### src/rtl/tile_gfx_pkg.sv
// Shared constants, FSM state type and colour reduction
// for the tile-drawer pixel pipeline.
package tile_gfx_pkg;

    localparam int SCREEN_W_DEF   = 160;
    localparam int SCREEN_H_DEF   = 120;
    localparam int COLOR_BITS_DEF = 3;

    // Pixel-word field widths (colour width follows COLOR_BITS)
    localparam int X_W = 8;
    localparam int Y_W = 7;

    typedef enum logic [1:0] {
        S_IDLE  = 2'd0,
        S_DRAIN = 2'd1,
        S_CLEAR = 2'd2
    } state_t;

    // Keep the top cb bits of each 8-bit channel; result is
    // right-aligned {R,G,B} in the low 3*cb bits.
    function automatic logic [23:0] reduce_rgb(
        input logic [23:0] rgb,
        input int          cb
    );
        logic [23:0] r8;
        logic [23:0] g8;
        logic [23:0] b8;
        r8 = {16'b0, rgb[23:16] >> (8 - cb)};
        g8 = {16'b0, rgb[15:8] >> (8 - cb)};
        b8 = {16'b0, rgb[7:0] >> (8 - cb)};
        return (r8 << (2 * cb)) | (g8 << cb) | b8;
    endfunction

endpackage

### src/rtl/pixel_bus_receiver_if.sv
// Frame-buffer write port: valid/ready handshake carrying
// one reduced-colour pixel per transfer.
interface pixel_bus_receiver_if #(
    parameter int CB = 3
);
    logic            fb_we;
    logic [7:0]      fb_x;
    logic [6:0]      fb_y;
    logic [3*CB-1:0] fb_colour;
    logic            fb_ready;

    modport master (
        output fb_we,
        output fb_x,
        output fb_y,
        output fb_colour,
        input  fb_ready
    );

    modport slave (
        input  fb_we,
        input  fb_x,
        input  fb_y,
        input  fb_colour,
        output fb_ready
    );
endinterface

### src/rtl/pixel_fifo.sv
// Small synchronous FIFO for captured pixel words. Push while
// full is accepted only together with a pop; no bypass when empty.
module pixel_fifo #(
    parameter int DEPTH = 4,
    parameter int W     = 24,
    localparam int PTR_W = $clog2(DEPTH),
    localparam int CNT_W = $clog2(DEPTH) + 1
) (
    input  logic             clk,
    input  logic             reset,
    input  logic             push,
    input  logic [W-1:0]     din,
    input  logic             pop,
    output logic [W-1:0]     head,
    output logic             full,
    output logic             empty,
    output logic [CNT_W-1:0] count
);
    logic [W-1:0]     mem [DEPTH];
    logic [PTR_W-1:0] wr_ptr;
    logic [PTR_W-1:0] rd_ptr;

    assign head  = mem[rd_ptr];
    assign full  = (count == CNT_W'(DEPTH));
    assign empty = (count == '0);

    // Storage write; contents need no reset
    always_ff @(posedge clk) begin
        if (push) begin
            mem[wr_ptr] <= din;
        end
    end

    // Pointers wrap naturally because DEPTH is a power of two
    always_ff @(posedge clk) begin
        if (reset) begin
            wr_ptr <= '0;
            rd_ptr <= '0;
            count  <= '0;
        end else begin
            if (push) begin
                wr_ptr <= wr_ptr + 1'b1;
            end
            if (pop) begin
                rd_ptr <= rd_ptr + 1'b1;
            end
            unique case ({push, pop})
                2'b10:   count <= count + 1'b1;
                2'b01:   count <= count - 1'b1;
                default: count <= count;
            endcase
        end
    end
endmodule

### src/rtl/pixel_bus_receiver.sv
// Tile-drawer pixel bus sink: clip, colour reduce and queue pixels,
// then write them to the frame buffer; sweeps a full-screen clear.
module pixel_bus_receiver
    import tile_gfx_pkg::*;
#(
    parameter int FIFO_DEPTH = 4,
    parameter int SCREEN_W   = SCREEN_W_DEF,
    parameter int SCREEN_H   = SCREEN_H_DEF,
    parameter int COLOR_BITS = COLOR_BITS_DEF
) (
    input  logic                 clk,
    input  logic                 reset,
    input  logic                 vga_draw_enable_bus,
    input  logic [7:0]           vga_x_out_bus,
    input  logic [7:0]           vga_y_out_bus,
    input  logic [23:0]          vga_RGB_out_bus,
    input  logic                 clear_req,
    input  logic [23:0]          clear_colour,
    pixel_bus_receiver_if.master fb,
    output logic                 busy,
    output logic                 overflow,
    output logic [7:0]           clip_count
);
    localparam int CW    = 3 * COLOR_BITS;
    localparam int PW    = X_W + Y_W + CW;
    localparam int CNT_W = $clog2(FIFO_DEPTH) + 1;

    localparam logic [7:0] W_LIM  = 8'(SCREEN_W);
    localparam logic [7:0] H_LIM  = 8'(SCREEN_H);
    localparam logic [7:0] X_LAST = 8'(SCREEN_W - 1);
    localparam logic [6:0] Y_LAST = 7'(SCREEN_H - 1);

    state_t state_q;
    state_t state_d;

    logic strobe;
    logic clipped;
    logic keep;
    logic push;
    logic pop;
    logic clr_start;
    logic sweep_end;
    logic xfer;
    logic load_ok;
    logic at_last;

    logic             fifo_full;
    logic             fifo_empty;
    logic [CNT_W-1:0] fifo_count;
    logic [PW-1:0]    fifo_head;
    logic [PW-1:0]    px_word;

    logic [23:0]   px_red;
    logic [23:0]   clr_red;
    logic          unused_red;
    logic [CW-1:0] clr_col_q;
    logic [CW-1:0] clr_col_next;
    logic          clear_pending;

    logic          out_valid;
    logic [7:0]    out_x;
    logic [6:0]    out_y;
    logic [CW-1:0] out_col;

    // Capture and clip: anything other than a solid 1 is idle
    assign strobe  = (vga_draw_enable_bus == 1'b1);
    assign clipped = strobe &&
                     ((vga_x_out_bus >= W_LIM) ||
                      (vga_y_out_bus >= H_LIM));
    assign keep    = strobe && !clipped;
    assign push    = keep && (!fifo_full || pop);

    assign px_red  = reduce_rgb(vga_RGB_out_bus, COLOR_BITS);
    assign clr_red = reduce_rgb(clear_colour, COLOR_BITS);
    assign unused_red = ^{px_red[23:CW], clr_red[23:CW]};

    assign px_word = {vga_x_out_bus,
                      vga_y_out_bus[6:0],
                      px_red[CW-1:0]};

    // A request arriving with the sweep start uses its own colour
    assign clr_col_next = clear_req ? clr_red[CW-1:0] : clr_col_q;

    assign xfer    = out_valid && fb.fb_ready;
    assign load_ok = !out_valid || xfer;
    assign at_last = (out_x == X_LAST) && (out_y == Y_LAST);

    assign fb.fb_we     = out_valid;
    assign fb.fb_x      = out_x;
    assign fb.fb_y      = out_y;
    assign fb.fb_colour = out_col;

    assign busy = (state_q != S_IDLE) ||
                  (fifo_count != '0) ||
                  out_valid ||
                  clear_pending;

    pixel_fifo #(
        .DEPTH (FIFO_DEPTH),
        .W     (PW)
    ) u_fifo (
        .clk   (clk),
        .reset (reset),
        .push  (push),
        .din   (px_word),
        .pop   (pop),
        .head  (fifo_head),
        .full  (fifo_full),
        .empty (fifo_empty),
        .count (fifo_count)
    );

    // State register
    always_ff @(posedge clk) begin
        if (reset) begin
            state_q <= S_IDLE;
        end else begin
            state_q <= state_d;
        end
    end

    // Next state plus pop / sweep-start / sweep-end strobes
    always_comb begin
        state_d   = state_q;
        pop       = 1'b0;
        clr_start = 1'b0;
        sweep_end = 1'b0;
        unique case (state_q)
            S_IDLE: begin
                if (clear_req || clear_pending) begin
                    clr_start = load_ok;
                    state_d   = S_CLEAR;
                end else if (!fifo_empty) begin
                    pop     = load_ok;
                    state_d = S_DRAIN;
                end
            end
            S_DRAIN: begin
                if (!fifo_empty) begin
                    pop = load_ok;
                end else if (load_ok) begin
                    if (clear_pending || clear_req) begin
                        clr_start = 1'b1;
                        state_d   = S_CLEAR;
                    end else begin
                        state_d = S_IDLE;
                    end
                end
            end
            S_CLEAR: begin
                if (xfer && at_last) begin
                    sweep_end = 1'b1;
                    state_d   = fifo_empty ? S_IDLE : S_DRAIN;
                end
            end
            default: begin
                state_d = S_IDLE;
            end
        endcase
    end

    // Output register: FIFO head, sweep start, or sweep advance
    always_ff @(posedge clk) begin
        if (reset) begin
            out_valid <= 1'b0;
            out_x     <= '0;
            out_y     <= '0;
            out_col   <= '0;
        end else if (pop) begin
            out_valid <= 1'b1;
            {out_x, out_y, out_col} <= fifo_head;
        end else if (clr_start) begin
            out_valid <= 1'b1;
            out_x     <= '0;
            out_y     <= '0;
            out_col   <= clr_col_next;
        end else if ((state_q == S_CLEAR) && xfer) begin
            if (sweep_end) begin
                out_valid <= 1'b0;
            end else if (out_x == X_LAST) begin
                out_x <= '0;
                out_y <= out_y + 1'b1;
            end else begin
                out_x <= out_x + 1'b1;
            end
        end else if (xfer) begin
            out_valid <= 1'b0;
        end
    end

    // Clear request bookkeeping; requests during a sweep are ignored
    always_ff @(posedge clk) begin
        if (reset) begin
            clear_pending <= 1'b0;
            clr_col_q     <= '0;
        end else begin
            if (clear_req && (state_q != S_CLEAR)) begin
                clear_pending <= 1'b1;
                clr_col_q     <= clr_red[CW-1:0];
            end
            if (sweep_end) begin
                clear_pending <= 1'b0;
            end
        end
    end

    // Sticky overflow and saturating clip counter
    always_ff @(posedge clk) begin
        if (reset) begin
            overflow   <= 1'b0;
            clip_count <= '0;
        end else begin
            if (keep && fifo_full && !pop) begin
                overflow <= 1'b1;
            end
            if (clipped && (clip_count != 8'hFF)) begin
                clip_count <= clip_count + 1'b1;
            end
        end
    end
endmodule

### src/flat_wrapper.sv
// flat-port wrapper written by rule: the top's interface ports become plain ports
module pixel_bus_receiver_flat import tile_gfx_pkg::*;
#(
    parameter int FIFO_DEPTH = 4,
    parameter int SCREEN_W   = SCREEN_W_DEF,
    parameter int SCREEN_H   = SCREEN_H_DEF,
    parameter int COLOR_BITS = COLOR_BITS_DEF
)
  (clk, reset, vga_draw_enable_bus, vga_x_out_bus, vga_y_out_bus, vga_RGB_out_bus, clear_req, clear_colour, busy, overflow, clip_count, fb_fb_we, fb_fb_x, fb_fb_y, fb_fb_colour, fb_fb_ready);
  pixel_bus_receiver_if #(.CB(3)) fb_i ();
  input  logic clk;
  input  logic reset;
  input  logic vga_draw_enable_bus;
  input  logic [7:0] vga_x_out_bus;
  input  logic [7:0] vga_y_out_bus;
  input  logic [23:0] vga_RGB_out_bus;
  input  logic clear_req;
  input  logic [23:0] clear_colour;
  output logic busy;
  output logic overflow;
  output logic [7:0] clip_count;
  output wire logic [$bits(fb_i.fb_we)-1:0] fb_fb_we;
  output wire logic [$bits(fb_i.fb_x)-1:0] fb_fb_x;
  output wire logic [$bits(fb_i.fb_y)-1:0] fb_fb_y;
  output wire logic [$bits(fb_i.fb_colour)-1:0] fb_fb_colour;
  input wire logic [$bits(fb_i.fb_ready)-1:0] fb_fb_ready;
  assign fb_fb_we = fb_i.fb_we;
  assign fb_fb_x = fb_i.fb_x;
  assign fb_fb_y = fb_i.fb_y;
  assign fb_fb_colour = fb_i.fb_colour;
  assign fb_i.fb_ready = fb_fb_ready;
  pixel_bus_receiver #(.FIFO_DEPTH(FIFO_DEPTH), .SCREEN_W(SCREEN_W), .SCREEN_H(SCREEN_H), .COLOR_BITS(COLOR_BITS)) u_core (.clk(clk), .reset(reset), .vga_draw_enable_bus(vga_draw_enable_bus), .vga_x_out_bus(vga_x_out_bus), .vga_y_out_bus(vga_y_out_bus), .vga_RGB_out_bus(vga_RGB_out_bus), .clear_req(clear_req), .clear_colour(clear_colour), .fb(fb_i), .busy(busy), .overflow(overflow), .clip_count(clip_count));
endmodule
### config.mk
export PLATFORM = ihp-sg13g2
export DESIGN_NAME = pixel_bus_receiver_flat
export DESIGN_NICKNAME = d
export VERILOG_FILES = /design/src/rtl/tile_gfx_pkg.sv /design/src/rtl/pixel_bus_receiver_if.sv /design/src/rtl/pixel_fifo.sv /design/src/rtl/pixel_bus_receiver.sv /design/src/flat_wrapper.sv
export SDC_FILE = /design/constraint.sdc
export NUM_CORES = 1
export LEC_CHECK = 0
export CORE_MARGIN = 18
export CORE_UTILIZATION = 53
export DETAILED_ROUTE_END_ITERATION = 12
export DONT_BUFFER_PORTS = 1
export PLACE_DENSITY = 0.74
export SLEW_MARGIN = 20
export SYNTH_ARGS = -nofsm -noshare
export SYNTH_HDL_FRONTEND = slang
export SYNTH_HIERARCHICAL = 1
export SYNTH_SLANG_ARGS = --single-unit
### constraint.sdc
create_clock -name clk -period 1.6 [get_ports clk]
set_clock_uncertainty 0.05 [all_clocks]
set_input_delay 0.08 -clock clk [delete_from_list [all_inputs] [get_ports clk]]
set_output_delay 0.08 -clock clk [all_outputs]
set_load 0.005 [all_outputs]
==> results.md, run 1 <==
Critical path:
- The worst path arrival time is 1760 ps.
- The delay of the slowest critical-path stage is 200 ps.
- For the worst setup path, the data required time is 1800 ps.
- Among the stages of the critical path, the cell type that occurs most often is sg13g2_buf_8.
- The slowest stage of the critical path is the sg13g2_dfrbpq_2 cell.
- The setup path with the least slack is of type reg2reg.
- Traced cell by cell, the critical path runs through nor3_2 > or2_1 > a221oi_1 > nand2b_1 > nor2b_2 > buf_8 > inv_8 > nor3_2 > buf_8 > buf_8 > mux2_1.
- STA classifies the critical path endpoint as a flop.
- The cell family with the largest share of critical-path delay is simple AND/OR/NAND/NOR gates.
- The type of element launching the critical path is a flop.
- Together, buffers and inverters on the worst path number 4.
- The maximum fanout along the worst path is 6.

Floorplan:
- The effective utilization at floorplan is 53.8%.
- For this design the top-level I/O count stands at 104.
- The floorplan has 42 rows.
- Across the placement rows, the number of tap cells is 0.
- From left edge to right edge, the die measures 197 microns.
- The full die area is 38700 sq um.
- The height of the die is 197 microns.
- The core region is 25500 sq um.

Clock network:
- After clock tree synthesis, the clock-pin slew on the worst setup and hold paths is 30 ps.
- The maximum clock insertion buffer count is 3.
- The TritonCTS clock tree is built.
- The tree is rooted in a sg13g2_buf_8.
- In this run the number of H-tree levels came out at 5.
- The number of sinks driven by the clock tree is 151.
- The clock network latency to the later pin of the worst-skew pair is 370 ps.
- Clock tree synthesis inserted a total of 49 buffers.

STA:
- Setup repair after global routing could not meet its margin everywhere.
- The count of final max-slew check failures is 0.
- The share of the clock period used by the worst path after layout is 97.4%.
- The final-report hold violation count came to 0.
- At the pin with the least slew margin, the transition time is 304 ps.
- The max-fanout violation count is 1.
- The maximum frequency from static timing analysis is 642 MHz.
- The worst path in the final design needs a cycle of 1560 ps, including I/O delays and setup.
- Summed over all failing endpoints, the final setup total negative slack is 0 ps.
- Headroom to the max-slew limit came out at 87.9%.
- The number of endpoints failing setup at the final stage is 0.
- Across all hold checks on the routed design, the worst slack comes to 13.9 ps.

Final layout:
- Cells fill 68.5% of the core in the end.
- The sequential cell area in the final layout is 7400 sq um.
- Relative to the synthesized area, the layout overhead comes to 27.3%.
- The count of inserted antenna diode cells is 0.
- In the final design database the tool counted 984 nets.
- The fraction of layout cells with a size suffix above 1 is 10.2%.
- Leaving out fill and tap cells, the most frequent cells in the layout are sg13g2_tiehi, sg13g2_dfrbpq_1, sg13g2_mux2_1.
- The leading cell type in the layout, fill and taps excluded is sg13g2_tiehi.
- The number of fill cells in the layout is 1100.
- The multi-input gate area in the final layout is 5710 sq um.
- The area of all placed cells without fillers is 17400 sq um.

Synth:
- The share of synthesized area occupied by flip-flops and latches is 54.0%.
- The average size of a mapped cell is 21.7 sq um.
- Synthesis produced a netlist whose cell count is 631.
- In the synthesized netlist the dominant register cell turns out to be sg13g2_dfrbpq_1.
- After synthesis, the netlist uses 39 different library cells.
- Counting flops and latches in the post-synthesis netlist gives 151.
- The post-synthesis cell area is 13700 sq um.
- Yosys printed 5 warnings.

Drt:
- The final layout contains routed wiring with a total length of 25300 microns.
- Once detail routing completed, the nets flagged for antenna violations numbered 0.
- Using the TritonRoute via totals, the vias-per-cell ratio works out to 5.94.
- The first TritonRoute pass finished after 4 iterations.
- The first-iteration detailed-routing DRC count is 319.
- The routed wire length per instance is 27.4 microns.
- The detailed router placed 5489 vias in this run.
- The count of unresolved DRC violations after routing is 0.

Global route:
- The initial antenna violation count is 0.
- The wire length of the first global-routing pass is 39100 microns.
- The largest net degree at the start of global routing is 50.
- The overall routing resource usage is 8.72%.
- The number of global-route vias before repair is 5767.
- The total congestion overflow is 0.

Pwr:
- The maximum vdd ir drop is 0.00736 V.
- Power spread over the standard cell area amounts to 677 nW/um^2.
- In this run the static leakage power is 637 nW.

Placed design:
- Detailed placement finished with a half-perimeter wire length of 17900 microns.
- Input and output buffers added on the ports amount to 0.
- In this run the cell area measured after placement is 14900 sq um.
- The placer congestion estimate is 0.475.

Hold path:
- The tightest min-delay check is of the in2reg type.

Outcome:
- The final reports fail on max-fanout violations.
- The run finished, with violations left.

Run:
- The tool flagged a number of max-cap violations equal to 0.
[cells by family after synthesis]
logic type	count (synthesis)	synth area share, %
buffers and inverters	54	4.28
DFF	151	54.0
xor gates and xnor gates	15	1.59
other	2	0.106
AOI/OAI and AO/OA	85	6.16
muxes	138	21.8
and+or+nand+nor	186	12.0
[sequential cells by signal (all words and copies together) (netlist names), named ones only]
name,flops
u_core/fb.fb_we,1
u_core/u_fifo/rd_ptr,2
u_core/fb.fb_x,8
u_core/clr_col_q,9
u_core/fb.fb_colour,9
u_core/u_fifo/mem,96
u_core/u_fifo/count,3
u_core/state_q,2
u_core/u_fifo/wr_ptr,2
u_core/fb.fb_y,7
u_core/clip_count,8
u_core/clear_pending,1
u_core/overflow,1
[worst paths after layout]
check / cells after the start / endpoint / slack (ps) / start
setup / recovery: 11 / u_core/u_fifo/mem[0][19] / 40 / u_core/u_fifo/count[2]
setup reg to reg: 11 / u_core/u_fifo/mem[0][19] / 40 / u_core/u_fifo/count[2]
hold / removal: 4 / u_core/fb.fb_colour[0] / 10 / clear_req
hold reg to reg: 2 / u_core/clr_col_q[4] / 250 / u_core/clr_col_q[4]
[power breakdown]
part           internal, W  total (W)  switching (W)
clock network      0.00299    0.00430        0.00130
logic             0.000785    0.00140       0.000612
registers          0.00589    0.00611       0.000223
[cell type report]
cell class / instances / area share, %
Sequential cell: 151 / 42.5
Timing Repair Buffer: 123 / 8.94
Multi-Input combinational cell: 424 / 32.8
Clock buffer: 51 / 8.71
Tie cell: 151 / 6.29
Clock inverter: 9 / 0.281
Inverter: 15 / 0.541
[per-layer routing]
metal | global-route usage [%] | vias to the layer above | wire [microns]
Metal5 | 0 | - | 0
Metal4 | 0.0460 | 0 | 732
Metal2 | 22.1 | 2529 | 13500
Metal3 | 13.7 | 144 | 11100
Metal1 | - | 2816 | -
[worst reg2reg max path: stages (launching register included)]
cell,delay (ps)
sg13g2_dfrbpq_2,200
sg13g2_nor3_2,40
sg13g2_or2_1,110
sg13g2_a221oi_1,110
sg13g2_nand2b_1,120
sg13g2_nor2b_2,160
sg13g2_buf_8,120
sg13g2_inv_8,20
sg13g2_nor3_2,140
sg13g2_buf_8,130
sg13g2_buf_8,80
sg13g2_mux2_1,160
[cell usage after synthesis (all sizes together), types with 4 or more instances]
cell	count	area share, %
nand2b	9	0.64
nor4	9	0.95
and2	15	0.99
nand4	8	0.64
a21oi	33	2.2
o21ai	35	2.3
nand3	8	0.53
xnor2	9	0.95
dfrbpq	151	54
nand2	56	3.0
nor2b	14	0.93
xor2	6	0.64
buf	39	3.6
nor2	33	1.8
mux2	114	15
a221oi	7	0.74
a21o	8	0.76
mux4	24	6.7
or2	6	0.40
inv	15	0.69
nor3	19	1.3
and3	4	0.37
[per-stage QoR]
stage	instances	total power [W]	setup WS, ps
global placement	803	0.00736	52.6
floorplan	780	0.00710	-41.4
finish	924	0.0118	41.4
CTS	907	0.0118	1.01
detailed placement	803	0.00742	35.7
global route	924	0.0122	-82.8
[repair_timing]
action	4_1_cts	5_1_grt
endpoints found under the hold margin	148	0
hold buffers	44	0
setup buffers	0	9
setup endpoints to repair	0	79
resized for setup	0	6
Power figures use the tool's default switching activity.
==> run 2: changes to the inputs <==
--- a/config.mk
+++ b/config.mk
@@ -5,10 +5,12 @@
 export SDC_FILE = /design/constraint.sdc
 export NUM_CORES = 1
 export LEC_CHECK = 0
+export CAP_MARGIN = 20
 export CORE_MARGIN = 18
 export CORE_UTILIZATION = 53
 export DETAILED_ROUTE_END_ITERATION = 12
 export DONT_BUFFER_PORTS = 1
+export MAX_ROUTING_LAYER = Metal4
 export PLACE_DENSITY = 0.74
 export SLEW_MARGIN = 20
 export SYNTH_ARGS = -nofsm -noshare
==> results.md, run 2 (synthesized netlist as in run 1, its figures left out) <==
Outcome:
- The checks that failed: max-fanout violations.
- The run finished, with violations left.

Final layout:
- The number of fill cells in the layout is 1092 (-0.73%).
- The count of inserted antenna diode cells is 0 (unchanged).
- The leading cell type in the layout, fill and taps excluded is sg13g2_tiehi.
- The fraction of layout cells with a size suffix above 1 is 10.3% (+0.097 points).
- In the layout the commonest cells are sg13g2_tiehi, sg13g2_dfrbpq_1, sg13g2_mux2_1.
- The final standard cell utilization of the core is 68.6% (+0.18 points).
- The layout net count was 985 (+0.10%).
- The register ranked first by flip-flop count is u_core/u_fifo/mem.
- The flip-flop count of the largest register, all copies and words added is 96 (unchanged).
- The growth of design area from synthesis to finish is 27.6%.

Floorplan:
- The number of tap instances came to 0 (unchanged).
- The full die area is 38700 sq um (unchanged).
- The effective utilization at floorplan is 53.8% (unchanged).
- The height of the die is 197 microns (unchanged).
- The I/O pin total is 104 (unchanged).
- The die width is 197 microns (unchanged).
- The core area was 25500 sq um (unchanged).
- The standard-cell row count is 42 (unchanged).

Hold path:
- The origin of the worst min-delay path is clear_req.
- The path class of the tightest hold or removal check is in2reg.

STA:
- The share of the clock period used by the worst path after layout came to 97.4% (about the same).
- The number of endpoints failing setup at the final stage is 0 (unchanged).
- The transition time at the pin with the least slew margin is 294 ps (-10.1 ps).
- The final-report hold violation count was 0 (unchanged).
- The headroom to the max-slew limit came to 88.3% (+0.40 points).
- Setup repair after global routing could not meet its margin everywhere.
- The worst hold slack after final layout is 14.7 ps (+0.819 ps).
- The maximum frequency from static timing analysis is 642 MHz (about the same).
- The count of final max-slew check failures came to 0 (unchanged).
- The max-fanout violation count is 1 (unchanged).
- The least setup slack across all paths after layout is 41.4 ps (+0.0277 ps).
- The shortest clock period the worst path allows after layout is 1560 ps (-0.0277 ps).

Clock network:
- The root buffer cell chosen for the clock tree is sg13g2_buf_8.
- The number of sinks driven by the clock tree is 151 (unchanged).
- The CTS H-tree depth is 5 (unchanged).
- The clock network latency to the later pin of the worst-skew pair is 370 ps (about the same).
- The clock buffer count from CTS is 49 (unchanged).
- The clock transition time at the flip-flop clock pins of the worst setup and hold paths is 30 ps (about the same).
- TritonCTS built the clock tree.
- The maximum clock insertion buffer count is 3 (unchanged).

Run:
- The number of violations of the max-capacitance limit is 0 (unchanged).

Placed design:
- The setup slack at placement came to 35.7 ps (unchanged).
- The HPWL after detailed placement is 17900 microns (unchanged).
- The count of input and output buffers was 0 (unchanged).
- The placer congestion estimate came to 0.585 (+23%).

Critical path:
- The critical path required time is 1800 ps (about the same).
- The most critical setup path has its startpoint at u_core/u_fifo/count[2].
- The maximum fanout along the worst path is 5 (-1).
- The reg-to-reg startpoint is u_core/u_fifo/count[2].
- The worst path arrival time is 1760 ps (about the same).
- The kind of end point of the critical path is a flop.
- The kind of critical path is reg2reg.
- STA classifies the critical path startpoint as a flop.

Global route:
- The overall routing resource usage is 12.1% (+3.4 points).
- The number of global-route vias before repair came to 5798 (+0.54%).
- The initial antenna violation count came to 0 (unchanged).
- The wire length of the first global-routing pass came to 39300 microns (+0.57%).
- The total congestion overflow is 0 (unchanged).
- The largest net degree at the start of global routing is 50 (unchanged).

Drt:
- The wire length reported by the detailed router came to 25400 microns (+0.35%).
- The detailed-route via count is 5524 (+0.64%).
- The count of unresolved DRC violations after routing was 0 (unchanged).
- The iteration count of the initial detailed-routing pass came to 4 (unchanged).
- The routed wire length per instance is 27.5 microns (+0.24%).
- The via density per instance is 5.97 (+0.53%).
- The remaining number of nets flagged by the antenna check after routing is 0 (unchanged).
- The first-iteration detailed-routing DRC count is 367 (+15%).

Pwr:
- The maximum vdd ir drop is 0.00725 V (-1.5%).
- The leakage power is 637 nW (about the same).
- The power per unit of standard cell area is 676 nW/um^2 (-0.23%).
## run 2: changes by cell type in the layout (fill, tap and decap cells not counted)
| cell | change |
|---|---|
| sg13g2_buf_16 | +1 |
## run 2: through the flow
step / power (W) / instances / cell area (sq um) / setup TNS [ps]
CTS: 0.0118 / 907 / 17200 / 0
detailed placement: 0.00742 / 803 / 14900 / 0
global route: 0.0122 / 925 / 17500 / -3580
floorplan: 0.00710 / 780 / 14800 / -1430
global placement: 0.00736 / 803 / 14900 / 0
finish: 0.0118 / 925 / 17500 / 0
## run 2: final cells by class
type                    instances  area [sq um]  area share [%]
flip-flops and latches        151          7400            42.4
multi-input cells             424          5710            32.7
repair buffers                124          1600            9.18
clock buffers                  51          1520            8.69
tie cells                     151          1100            6.27
inverters                      15          94.3           0.540
clock inverters                 9          49.0           0.280
## run 2: where the power goes
part	internal (W)	switching, W
clock	0.00299	0.00130
combinational	0.000790	0.000616
sequential	0.00589	0.000223
total	0.00967	0.00214
## run 2: critical path: stages, from the launching register on
cell and delay, ps:
sg13g2_dfrbpq_2 200, sg13g2_nor3_2 40, sg13g2_or2_1 110, sg13g2_a221oi_1 110, sg13g2_nand2b_1 120, sg13g2_nor2b_2 160, sg13g2_buf_8 120, sg13g2_inv_8 20
sg13g2_nor3_2 140, sg13g2_buf_8 140, sg13g2_buf_16 80, sg13g2_mux2_1 150
## run 2: what timing repair did
item | 4_1_cts | 5_1_grt
setup buffers | 0 | 10
hold endpoints to repair | 148 | 0
gates resized for setup | 0 | 7
setup endpoints to repair | 0 | 80
hold buffers | 44 | 0
## run 2: layer usage
| metal | share of wire (%) | wire length, microns | up-vias | global-route usage [%] |
|---|---|---|---|---|
| Metal5 | 0 | 0 | - | - |
| Metal4 | 2.9 | 732 | 0 | 0.0460 |
| Metal3 | 44 | 11200 | 151 | 13.7 |
| Metal2 | 53 | 13500 | 2551 | 22.2 |
| Metal1 | - | - | 2822 | - |
## run 2: worst paths after layout
path,to,slack (ps),cells past startpoint
setup / recovery,u_core/u_fifo/mem[0][17],40,11
hold / removal,u_core/fb.fb_colour[0],10,4
setup reg to reg,u_core/u_fifo/mem[0][17],40,11
hold reg to reg,u_core/clr_col_q[4],250,2
==> run 3: changes to the inputs <==
--- a/config.mk
+++ b/config.mk
@@ -12,6 +12,7 @@
 export DONT_BUFFER_PORTS = 1
 export MAX_ROUTING_LAYER = Metal4
 export PLACE_DENSITY = 0.74
+export REMOVE_ABC_BUFFERS = 1
 export SLEW_MARGIN = 20
 export SYNTH_ARGS = -nofsm -noshare
 export SYNTH_HDL_FRONTEND = slang
==> results.md, run 3 (synthesized netlist as in run 1, its figures left out) <==
Floorplan:
- The full die area was 38700 sq um (unchanged).
- The number of tap instances is 0 (unchanged).
- The standard-cell row count came to 42 (unchanged).
- The core area is 25500 sq um (unchanged).
- The die width is 197 microns (unchanged).
- The I/O pin total was 104 (unchanged).
- The height of the die is 197 microns (unchanged).
- The effective utilization at floorplan was 53.8% (unchanged).

Critical path:
- The worst setup path is captured at a flop.
- The maximum fanout along the worst path is 6 (+1).
- STA classifies the critical path startpoint as a flop.
- The critical path required time came to 1800 ps (about the same).
- The worst path arrival time is 1760 ps (about the same).
- The kind of critical path is reg2reg.

Pwr:
- The power per unit of standard cell area came to 671 nW/um^2 (-0.76%).
- The leakage power is 631 nW (-1.0%).
- The maximum vdd ir drop is 0.00527 V (-27%).

Global route:
- The number of global-route vias before repair is 5733 (-1.1%).
- The largest net degree at the start of global routing was 40 (-20%).
- The overall routing resource usage is 12.8% (+0.68 points).
- The initial antenna violation count is 0 (unchanged).
- The total congestion overflow is 0 (unchanged).
- The wire length of the first global-routing pass is 40800 microns (+3.7%).

STA:
- The transition time at the pin with the least slew margin was 275 ps (-19.4 ps).
- The max-fanout violation count came to 1 (unchanged).
- The number of endpoints failing setup at the final stage is 0 (unchanged).
- The maximum frequency from static timing analysis is 640 MHz (-0.21%).
- The final-report hold violation count is 0 (unchanged).
- The shortest clock period the worst path allows after layout is 1560 ps (+3.32 ps).
- The worst hold slack after final layout is 11.2 ps (-3.48 ps).
- The accumulated negative setup slack came to 0 ps (unchanged).
- Setup repair after global routing could not meet its margin everywhere.
- The share of the clock period used by the worst path after layout is 97.6% (+0.21 points).
- The headroom to the max-slew limit is 89.0% (+0.77 points).
- The count of final max-slew check failures is 0 (unchanged).

Hold path:
- In this run the worst hold path is classified as in2reg.

Drt:
- The iteration count of the initial detailed-routing pass is 4 (unchanged).
- The via density per instance was 5.99 (+0.34%).
- The remaining number of nets flagged by the antenna check after routing came to 0 (unchanged).
- The routed wire length per instance is 28.8 microns (+4.8%).
- The count of unresolved DRC violations after routing was 0 (unchanged).
- The wire length reported by the detailed router is 26800 microns (+5.3%).
- The detailed-route via count is 5573 (+0.89%).
- The first-iteration detailed-routing DRC count was 329 (-10%).

Placed design:
- The count of input and output buffers is 0 (unchanged).
- The instance count after placement with tap cells included is 803 (unchanged).
- The HPWL after detailed placement was 18300 microns (+2.4%).
- The placer congestion estimate is 0.603 (+3.2%).

Clock network:
- TritonCTS built the clock tree.
- The number of sinks driven by the clock tree was 151 (unchanged).
- The CTS H-tree depth is 5 (unchanged).
- The clock network latency to the later pin of the worst-skew pair is 370 ps (about the same).
- The CTS root buffer is sg13g2_buf_8.
- The clock buffer count from CTS is 49 (unchanged).
- The maximum clock insertion buffer count is 3 (unchanged).
- The clock transition time at the flip-flop clock pins of the worst setup and hold paths came to 30 ps (about the same).

Final layout:
- The library cell used most frequently in the layout, excluding fill and tap cells, is sg13g2_tiehi.
- The fraction of layout cells with a size suffix above 1 is 10.3% (+0.052 points).
- The layout net count is 992 (+0.71%).
- The library cells used most frequently in the layout, excluding fill and tap cells, are sg13g2_tiehi, sg13g2_dfrbpq_1, sg13g2_mux2_1.
- The post-layout instance count excluding filler cells is 930 (+0.54%).
- The count of inserted antenna diode cells is 0 (unchanged).
- The register ranked first by flip-flop count is u_core/u_fifo/mem.
- The final standard cell utilization of the core came to 69.2% (+0.53 points).
- Relative to the synthesized area, the layout overhead comes to 28.6%.
- The flip-flop count of the largest register, all copies and words added came to 96 (unchanged).

Outcome:
- The final reports fail on max-fanout violations.
- The flow ran to the end, but the final reports show violations.

Run:
- The number of violations of the max-capacitance limit is 0 (unchanged).
==> run 3: cell types whose count changed in the layout (fill, tap and decap cells not counted) <==
cell	previous run	this run
sg13g2_dlygate4sd3_1	44	53
sg13g2_buf_2	10	6
sg13g2_nand2b_1	8	6
sg13g2_nand2b_2	1	3
sg13g2_and2_1	15	14
sg13g2_and2_2	0	1
sg13g2_buf_1	54	53
sg13g2_buf_4	8	9
sg13g2_nand2_1	55	54
sg13g2_nand2_2	1	2
==> run 3: worst paths after layout <==
path                                              from                       to  slack [ps]  depth (start not counted)
worst max-delay path            u_core/u_fifo/count[0]  u_core/u_fifo/mem[0][6]          40                         11
worst min-delay path                   clear_colour[7]   u_core/fb.fb_colour[2]          10                          4
worst max register to register  u_core/u_fifo/count[0]  u_core/u_fifo/mem[0][6]          40                         11
worst min register to register     u_core/clr_col_q[8]      u_core/clr_col_q[8]         250                          2
==> run 3: where the power goes <==
part,total [W],switching [W],internal (W)
logic,0.00140,0.000600,0.000800
registers,0.00612,0.000232,0.00589
clock network,0.00429,0.00131,0.00298
total,0.0118,0.00214,0.00966
==> run 3: worst max-delay path: stages, from the launching register on <==
cell and delay, ps:
sg13g2_dfrbpq_2 190, sg13g2_nor3_2 40, sg13g2_or2_1 110, sg13g2_a221oi_1 120, sg13g2_nand2b_2 140, sg13g2_nor2b_2 120, sg13g2_buf_8 100, sg13g2_inv_8 20
sg13g2_nor3_2 150, sg13g2_buf_8 140, sg13g2_buf_1 80, sg13g2_mux2_2 170
==> run 3: cell type report <==
type / instances / area, sq um
fill: 1097 / 7850
inverter: 15 / 94.3
clock buffer: 49 / 1500
tie: 151 / 1100
timing repair buffer: 131 / 1740
multi-input combinational: 424 / 5720
clock inverter: 9 / 49.0
sequential: 151 / 7400
==> run 3: through the flow <==
step	total power, W	setup WS (ps)	area, sq um
CTS	0.0118	0.126	17300
detailed placement	0.00738	3.28	14900
global route	0.0122	-50.7	17600
finish	0.0118	38.1	17600
floorplan	0.00703	-1790	14300
global placement	0.00731	41.3	14900
==> run 3: routing by layer <==
metal	vias to the layer above	wire length (microns)	part of all wire [%]	GRT usage, %
Metal1	2846	-	-	-
Metal2	2569	14800	55	24.6
Metal3	158	11000	41	13.5
Metal4	0	931	3.5	0.0804
Metal5	-	0	0	-
==> run 3: repair_timing <==
item / 4_1_cts / 5_1_grt
gates resized for setup: 1 / 17
setup endpoints to repair: 6 / 97
endpoints found under the hold margin: 149 / 0
setup buffers: 0 / 12
pin swaps: 0 / 8
hold buffers: 53 / 0
